**src/rtl/syscall_unit.sv**
```systemverilog
// MIPS syscall service unit: print int/string/char, halt.
// Streams console bytes over valid/ready and walks strings in data memory.
module syscall_unit #(
    parameter int unsigned MAX_STR = 256
) (
    input  logic        clk,
    input  logic        rst_n,
    input  logic        sig_syscall,
    input  logic [31:0] v0,
    input  logic [31:0] a0,
    output logic        stall,
    output logic        mem_req,
    output logic [31:0] mem_addr,
    input  logic        mem_ack,
    input  logic [31:0] mem_rdata,
    output logic        char_valid,
    output logic [7:0]  char_data,
    input  logic        char_ready,
    output logic        halt,
    output logic        bad_code
);

    localparam int CW = $clog2(MAX_STR + 1);

    typedef enum logic [2:0] {
        S_IDLE,
        S_INT_SIGN,
        S_INT_DIG,
        S_INT_EMIT,
        S_STR_REQ,
        S_STR_EMIT,
        S_CHR_EMIT,
        S_HALT
    } state_t;

    state_t          state_q, state_d;
    logic [31:0]     mag_q, mag_d;
    logic [3:0]      p_q, p_d;
    logic [3:0]      dig_q, dig_d;
    logic            started_q, started_d;
    logic [31:0]     addr_q, addr_d;
    logic [CW-1:0]   cnt_q, cnt_d;
    logic [7:0]      byte_q, byte_d;
    logic            bad_q, bad_d;

    logic [31:0]     pw;
    logic [7:0]      sel_byte;
    logic [CW-1:0]   cnt_inc;

    function automatic logic [31:0] pow10(input logic [3:0] p);
        unique case (p)
            4'd9:    return 32'd1000000000;
            4'd8:    return 32'd100000000;
            4'd7:    return 32'd10000000;
            4'd6:    return 32'd1000000;
            4'd5:    return 32'd100000;
            4'd4:    return 32'd10000;
            4'd3:    return 32'd1000;
            4'd2:    return 32'd100;
            4'd1:    return 32'd10;
            default: return 32'd1;
        endcase
    endfunction

    assign pw      = pow10(p_q);
    assign cnt_inc = cnt_q + CW'(1);

    // Big-endian lane select within the fetched word
    always_comb begin
        unique case (addr_q[1:0])
            2'd0:    sel_byte = mem_rdata[31:24];
            2'd1:    sel_byte = mem_rdata[23:16];
            2'd2:    sel_byte = mem_rdata[15:8];
            default: sel_byte = mem_rdata[7:0];
        endcase
    end

    always_comb begin
        state_d   = state_q;
        mag_d     = mag_q;
        p_d       = p_q;
        dig_d     = dig_q;
        started_d = started_q;
        addr_d    = addr_q;
        cnt_d     = cnt_q;
        byte_d    = byte_q;
        bad_d     = 1'b0;

        unique case (state_q)
            S_IDLE: begin
                if (sig_syscall) begin
                    unique case (v0)
                        32'd1: begin
                            mag_d     = a0[31] ? (~a0 + 32'd1) : a0;
                            p_d       = 4'd9;
                            dig_d     = 4'd0;
                            started_d = 1'b0;
                            state_d   = a0[31] ? S_INT_SIGN : S_INT_DIG;
                        end
                        32'd4: begin
                            addr_d  = a0;
                            cnt_d   = '0;
                            state_d = S_STR_REQ;
                        end
                        32'd11: begin
                            byte_d  = a0[7:0];
                            state_d = S_CHR_EMIT;
                        end
                        32'd10:  state_d = S_HALT;
                        default: bad_d = 1'b1;
                    endcase
                end
            end
            S_INT_SIGN: begin
                if (char_ready) state_d = S_INT_DIG;
            end
            S_INT_DIG: begin
                if (mag_q >= pw) begin
                    mag_d = mag_q - pw;
                    dig_d = dig_q + 4'd1;
                end else if (dig_q != 4'd0 || started_q || p_q == 4'd0) begin
                    started_d = 1'b1;
                    state_d   = S_INT_EMIT;
                end else begin
                    p_d   = p_q - 4'd1;
                    dig_d = 4'd0;
                end
            end
            S_INT_EMIT: begin
                if (char_ready) begin
                    if (p_q == 4'd0) begin
                        state_d = S_IDLE;
                    end else begin
                        p_d     = p_q - 4'd1;
                        dig_d   = 4'd0;
                        state_d = S_INT_DIG;
                    end
                end
            end
            S_STR_REQ: begin
                if (mem_ack) begin
                    if (sel_byte == 8'd0) begin
                        state_d = S_IDLE;
                    end else begin
                        byte_d  = sel_byte;
                        state_d = S_STR_EMIT;
                    end
                end
            end
            S_STR_EMIT: begin
                if (char_ready) begin
                    addr_d  = addr_q + 32'd1;
                    cnt_d   = cnt_inc;
                    state_d = (cnt_inc == CW'(MAX_STR)) ? S_IDLE : S_STR_REQ;
                end
            end
            S_CHR_EMIT: begin
                if (char_ready) state_d = S_IDLE;
            end
            S_HALT:  state_d = S_HALT;
            default: state_d = S_IDLE;
        endcase
    end

    always_ff @(posedge clk or negedge rst_n) begin
        if (!rst_n) begin
            state_q   <= S_IDLE;
            mag_q     <= '0;
            p_q       <= '0;
            dig_q     <= '0;
            started_q <= 1'b0;
            addr_q    <= '0;
            cnt_q     <= '0;
            byte_q    <= '0;
            bad_q     <= 1'b0;
        end else begin
            state_q   <= state_d;
            mag_q     <= mag_d;
            p_q       <= p_d;
            dig_q     <= dig_d;
            started_q <= started_d;
            addr_q    <= addr_d;
            cnt_q     <= cnt_d;
            byte_q    <= byte_d;
            bad_q     <= bad_d;
        end
    end

    always_comb begin
        char_valid = 1'b0;
        char_data  = 8'd0;
        unique case (state_q)
            S_INT_SIGN: begin
                char_valid = 1'b1;
                char_data  = 8'h2D;
            end
            S_INT_EMIT: begin
                char_valid = 1'b1;
                char_data  = 8'h30 + {4'd0, dig_q};
            end
            S_STR_EMIT, S_CHR_EMIT: begin
                char_valid = 1'b1;
                char_data  = byte_q;
            end
            default: ;
        endcase
    end

    assign stall    = (state_q != S_IDLE) | sig_syscall;
    assign mem_req  = (state_q == S_STR_REQ);
    assign mem_addr = mem_req ? addr_q : 32'd0;
    assign halt     = (state_q == S_HALT);
    assign bad_code = bad_q;

endmodule

```
**config.mk**
```make
export PLATFORM = asap7
export DESIGN_NAME = syscall_unit
export DESIGN_NICKNAME = d
export VERILOG_FILES = /design/src/rtl/syscall_unit.sv
export SDC_FILE = /design/constraint.sdc
export NUM_CORES = 1
export LEC_CHECK = 0
export BUFFER_PORTS_ARGS = -buffer_cell BUFx2_ASAP7_75t_R
export CORE_ASPECT_RATIO = 0.9
export CORE_MARGIN = 1
export CORE_UTILIZATION = 39
export CORNER = TC
export CTS_CLUSTER_DIAMETER = 8
export DETAILED_ROUTE_END_ITERATION = 12
export GPL_ROUTABILITY_DRIVEN = 0
export PLACE_DENSITY = 0.65
export SKIP_CTS_REPAIR_TIMING = 1
export SYNTH_ARGS = -nofsm -noshare
export SYNTH_HDL_FRONTEND = slang
export SYNTH_SLANG_ARGS = --single-unit
export TNS_END_PERCENT = 30
```
**constraint.sdc**
```tcl
# times in ps, capacitances in fF
create_clock -name clk -period 665 [get_ports clk]
set_input_delay 33.25 -clock clk [delete_from_list [all_inputs] [get_ports clk]]
set_output_delay 33.25 -clock clk [all_outputs]
set_load 1 [all_outputs]
```
# [Yosys cells after proc, flatten, opt, wreduce, memory -nomap -nowiden]
# Memory sizes are Yosys's and may differ from the RTL's.
# Index checks and enable logic that the tools add are counted.
[op_classes] add_sub_neg=7 mul=0 div_mod_pow=0 magnitude_cmp=1 n_eq_ne=31 n_shift=0 n_mux=58 bitwise_logic=2 n_reduce_logical=22
[op_table] cell="$mux W32" count=8
[op_table] cell="$pmux W32 S2" count=2
[op_table] cell="$add A32 B1 Y32 const B" count=2
[op_table] cell="$eq A32 B4 Y1 const B" count=2
[op_table] cell="$mux W4" count=12
[op_table] cell="$pmux W8 S3" count=2
[op_table] cell="$eq A32 B1 Y1 const B" count=1
[op_table] cell="$eq A32 B3 Y1 const B" count=1
[op_table] cell="$ge A32 B32 Y1" count=1
[op_table] cell="$mux W8" count=4
[op_table] cell="$not A32 Y32" count=1
[op_table] cell="$sub A32 B32 Y32" count=1
[op_table] cell="$mux W3" count=10
[op_table] cell="$mux W9" count=3
[op_table] cell="$pmux W3 S8" count=1
[op_table] cell="$pmux W4 S3" count=2
[op_table] cell="$ne A2 B2 Y1 const B" count=11
[op_table] cell="$pmux W9 S2" count=1
[op_table] cell="$pmux W8 S2" count=1
[op_table] cell="$eq A3 B3 Y1 const B" count=4
[op_table] cell="$pmux W3 S4" count=1
[op_table] cell="$reduce_and A5 Y1" count=2
[op_table] cell="$add A9 B1 Y9 const B" count=1
[op_table] cell="$eq A9 B9 Y1 const B" count=1
[op_table] cell="other kinds (28)" count=46
[word_totals] regBits=94 latch_bits=0 mem_bits_rw=0 rom_bits=480 output_inout_bits=45 word_cells=131 memories=1
[mem_list] name="(name not given)" words=16 word_bits=30 rd=1 rd_clocked_by_memory_dff=0 write_ports=0 line_no="51" text="unique case (p)"

# [Longest topological paths before layout]
[logic_depth] ltp_word=6 mapped_depth=16

# [Least setup slack after synthesis]
# No wires, ideal clock.
[synth_timing] kind="register to register" startpoint="register addr_q[2]" endpoint="register addr_q[31]" setup_time_ps=8.4 t_arrival_ps=564.8 t_required_ps=656.6 setup_slack_ps=91.8 stages_incl_launch_ff=13 n_path_buf=1 synth_period_minus_slack_ps=573.2 cell_sequence="DFFASRHQNx1 -> OR4x1 -> OR5x1 -> BUFx3 -> OR5x1 -> OR4x1 -> OR2x2 -> OR4x1 -> OR3x1 -> OR3x1 -> OR3x1 -> OA22x2 -> OA21x2"
[synth_between] elab_chain_len=3
[synth_lines] item="start, declared" line_no="41" text="logic [31:0] addr_q, addr_d;"
[synth_lines] item="start signal, assigned" line_no="182" text="addr_q <= addr_d;"
[synth_lines] item="$add A32 B1 Y32" line_no="152" text="addr_d = addr_q + 32'd1;"
[synth_lines] item="$mux W32" line_no="151" text="if (char_ready) begin"
[synth_lines] item="$pmux W32 S2" line_no="89" text="unique case (state_q)"
# No other way between the ends. The select of a mux whose other input is x is not followed.
# A chain may end at the register's enable or synchronous reset.

# [Final worst setup path]
[layout_timing] startpoint="register p_q[1]" endpoint="register mag_q[20]"
[layout_between] elab_chain_len=4 elab_cells_between_ends=7 classes_between="add/sub (1); order compare (1); eq/ne (1); mux (2); reduce/logical (1); memory (1)"
[layout_lines] item="start, declared" line_no="38" text="logic [3:0] p_q, p_d;"
[layout_lines] item="start signal, assigned" line_no="179" text="p_q <= p_d;"
[layout_lines] item="$mem_v2 Z16 W30 *"
[layout_lines] item="$sub A32 B32 Y32 or $ge A32 B32 Y1 (tied branches)" line_no="119, 118"
[layout_lines] item="$mux W32 or $ne A2 B2 Y1 (tied branches)"
[layout_lines] item="$pmux W32 S2 or $reduce_and A4 Y1 (tied branches)"
[layout_lines] item="end signal, assigned" line_no="178" text="mag_q <= mag_d;"
[layout_lines] item="end, declared" line_no="37" text="logic [31:0] mag_q, mag_d;"
# Every way passes the cells marked *; elsewhere a longest branch is shown, timed or not. The select of a mux whose other input is x is not followed.

==> flow_results.org <==
** STA
- After routing, the total negative slack on setup checks comes to 0 ps.
- Transition at the pin with the smallest max-transition slack :: 228 ps
- Unrepaired setup endpoints after global routing :: false
- The number of failing hold endpoints at the final stage came to 0.
- Measured against its own limit, the worst slew margin works out to 28.9%.
- Final max-slew violation count :: 0
- Final critical-path required period :: 640 ps
- # setup viols final :: 0
- Period utilization :: 96.2%
- Between clock sinks in the finished design, the worst skew comes to 5.78 ps.
- Fmax :: 1.56 GHz

** Global route
- Gr usage total :: 10.6%
- Total grt overflow :: 0
- The first global-routing pass estimated 6710 µm of wire.
- The via count of the first global-routing pass came to 12,300.
- Maximum number of pins on one net before global-route repair :: 60

** Setup path
- Critical path required time :: 718 ps
- STA puts the critical path data arrival time at 693 ps.
- Critical path's slowest cell :: DFFASRHQNx1
- The worst setup path is captured at a flip-flop.
- Most used cell, CP :: OA211x2
- Along the worst path, the maximum fanout reaches 23.
- Critical path, cell by cell :: BUFx3 > AND2x2 > AND4x1 > OA22x2 > AO32x1 > OR2x2 > AO211x2 > AOI221x1 > OA211x2 > AOI21x1 > BUFx6f > OA211x2 > AO21x1
- Startpoint type of the worst setup path :: flip-flop
- Crit Path Class :: reg2reg
- In this design, the stage delay of the slowest critical-path cell is 100 ps.

** Yosys
- The mapped netlist covers 159 µm².
- After synthesis the netlist holds a flip-flop and latch count of 94.
- Main flop type after synthesis :: DFFASRHQNx1
- For this run, the register share of the synthesized area comes to 22.4%.
- Synthesis instantiated 38 different standard cells from the library.
- The top cell type by area accounts for 22.4% of the synthesized area.
- Number of instances in the synthesized netlist :: 1,345
- Yosys attributes the largest share of cell area to DFFASRHQNx1 22%, AO21x1 9.2%, OA21x2 7.1%.
- FFs w/ async S/R, synth :: 100%
- Ys Warns :: 1
- Library cell occupying the most area in the post-synthesis netlist :: DFFASRHQNx1
- In this run the mean area of a mapped cell was 0.118 µm².

** Layout
- Most common library cell in the layout ignoring fill and taps :: AO21x1
- The post-route netlist has 38.4% of its cells at a drive strength greater than 1.
- Antenna Cells :: 0
- Non-filler cells in the finished layout :: 1,686
- In the layout the commonest cells are 168 x AO21x1, 161 x BUFx2, 111 x OA21x2.
- After the last flow step, the layout net total stands at 1,643.
- Area Overhead vs Synth :: 11.0%

** Run status
- The flow ran to the end, and the final reports show no timing, DRC or antenna violations.

** Place
- Buffers placed on the I/O ports in this run total 145.
- Counting tap cells, the placed design contains a total of 1,655 instances.
- Post-detailed-placement half-perimeter wirelength :: 3360 µm

** Routing
- Total DRC errors in the routed layout :: 0
- DR pass1 iterations :: 4
- After the first detailed-routing iteration, the DRC count stood at 400.
- Aggregate routed wire length :: 4450 µm
- Total via count after detailed routing :: 14,100
- Per-cell via count in the routed design :: 8.38
- Routed Antenna Nets :: 0
- After detailed routing, the average wire length per cell comes to 2.64 µm.

** Floorplan
- Die area :: 493 µm²
- For this design the top-level I/O count stands at 146.
- The initial utilization of the core area, before any placement, comes to 39.6%.
- # rows :: 70
- Core region area :: 401 µm²
- From left edge to right edge, the die measures 23.3 µm.
- In this run the vertical extent of the chip is 21.2 µm.

** Flow run
- Across the run, the number of max-cap violations was 0.

** Clock tree
- H-Tree Level Count :: 3
- Clk root buf :: BUFx4
- The clock passes through at most 2 buffers.
- Insertion delay to the later sink of the worst-skew pair :: 69 ps
- Counting every sink on the clock net gives 94.
- Inserted Clock Buffers :: 9
- CTS tree :: done
- Clock-pin slew was measured on the worst setup and hold paths at 31 ps.

** Power
- In this run the static leakage power is 134 nW.
- Across the VDD grid, the largest voltage drop is 3490 µV.
- Dividing total power by cell area gives a power density of 11,700 nW/µm².

** Hold path
- The tightest min-delay check is of the in2async type.
## power by group
group          internal (mW)  total (mW)  switching, mW  leakage, nW
combinational          0.765        1.56          0.790          116
sequential             0.276       0.411          0.135         16.5
clock                 0.0359      0.0992         0.0633         1.91
total                   1.08        2.07          0.988          134
## synth_stat cells, drive strengths merged, types with 15 or more instances
cell / count
AO32: 24
AOI22: 16
OAI21: 57
XOR2: 18
AND2: 93
NAND2: 63
AO21: 168
XNOR2: 52
INV: 92
BUF: 106
DFFASRHQN: 94
AND3: 62
OR3: 71
AOI21: 26
OAI22: 18
OA211: 35
OR2: 45
NOR2: 65
AND4: 15
AO22: 25
OR4: 21
OA21: 111
## through the flow
stage | util [%] | worst slack, ps | cell area (µm²) | total power, mW | hold WS [ps]
after floorplan | - | 91.8 | 163 | 1.76 | 12.1
after global placement | 43.3 | 47.3 | 174 | 1.94 | 59.1
after CTS | 43.7 | 39.0 | 175 | 2.05 | -21.1
after global routing | 44.0 | 16.0 | 176 | 2.13 | 0.784
final | 44.0 | 25.4 | 176 | 2.07 | 3.20
after detailed placement | 43.3 | 40.1 | 174 | 1.95 | 59.0
## worst paths after layout
path,start,end,slack (ps),cells past startpoint
setup / recovery,p_q[1],mag_q[20],25,13
hold reg to reg,addr_q[22],addr_q[22],65,1
max in group asynchronous,rst_n,cnt_q[1],498,3
setup reg to reg,p_q[1],mag_q[20],25,13
min in group clk,a0[19],addr_q[19],5,4
hold / removal,rst_n,addr_q[10],3,2
## metal layers
metal  part of all wire (%)  wire, µm  vias up  GRT usage [%]
M7                        0         0        -              0
M6                        0         0        0              0
M5                      2.9       131        0           2.01
M4                       13       569      136           3.30
M3                       47      2090     1123           20.3
M2                       37      1670     7758           26.3
M1                        -         -     5112              -
## state kept, by name, indices dropped and copies added, names as in the netlist
signal	cells
p_q	4
state_q	3
byte_q	8
mag_q	32
started_q	1
bad_code	1
addr_q	32
dig_q	4
cnt_q	9
## worst max-delay path, delay by kind of cell, from the launching register on
| kind | cells | cell delay, ps |
|---|---|---|
| AOI/OAI and AO/OA | 8 | 298 |
| buffers and inverters | 2 | 100 |
| DFF | 1 | 100 |
| and+or+nand+nor | 3 | 111 |
## cell type report
cell class,instances,area (µm²)
repair buffers,198,15.4
clock inverters,4,0.379
inverters,92,4.02
well taps,140,4.08
flip-flops and latches,94,35.6
tie cells,94,4.11
multi-input cells,1052,112
clock buffers,12,1.24
fillers,2058,225
## cell families (layout without fill, tap and decap cells)
| group | Yosys count | count (layout) | synth area share, % |
|---|---|---|---|
| flops | 94 | 94 | 22.4 |
| fa+ha+maj | 4 | 4 | 0.376 |
| xor+xnor | 70 | 70 | 7.06 |
| simple gates | 457 | 457 | 26.1 |
| other cells | 1 | 94 | 0.0275 |
| compound gates | 521 | 521 | 36.6 |
| buf+inv | 198 | 306 | 7.40 |
Note: power is estimated with default switching activity, not from simulation.
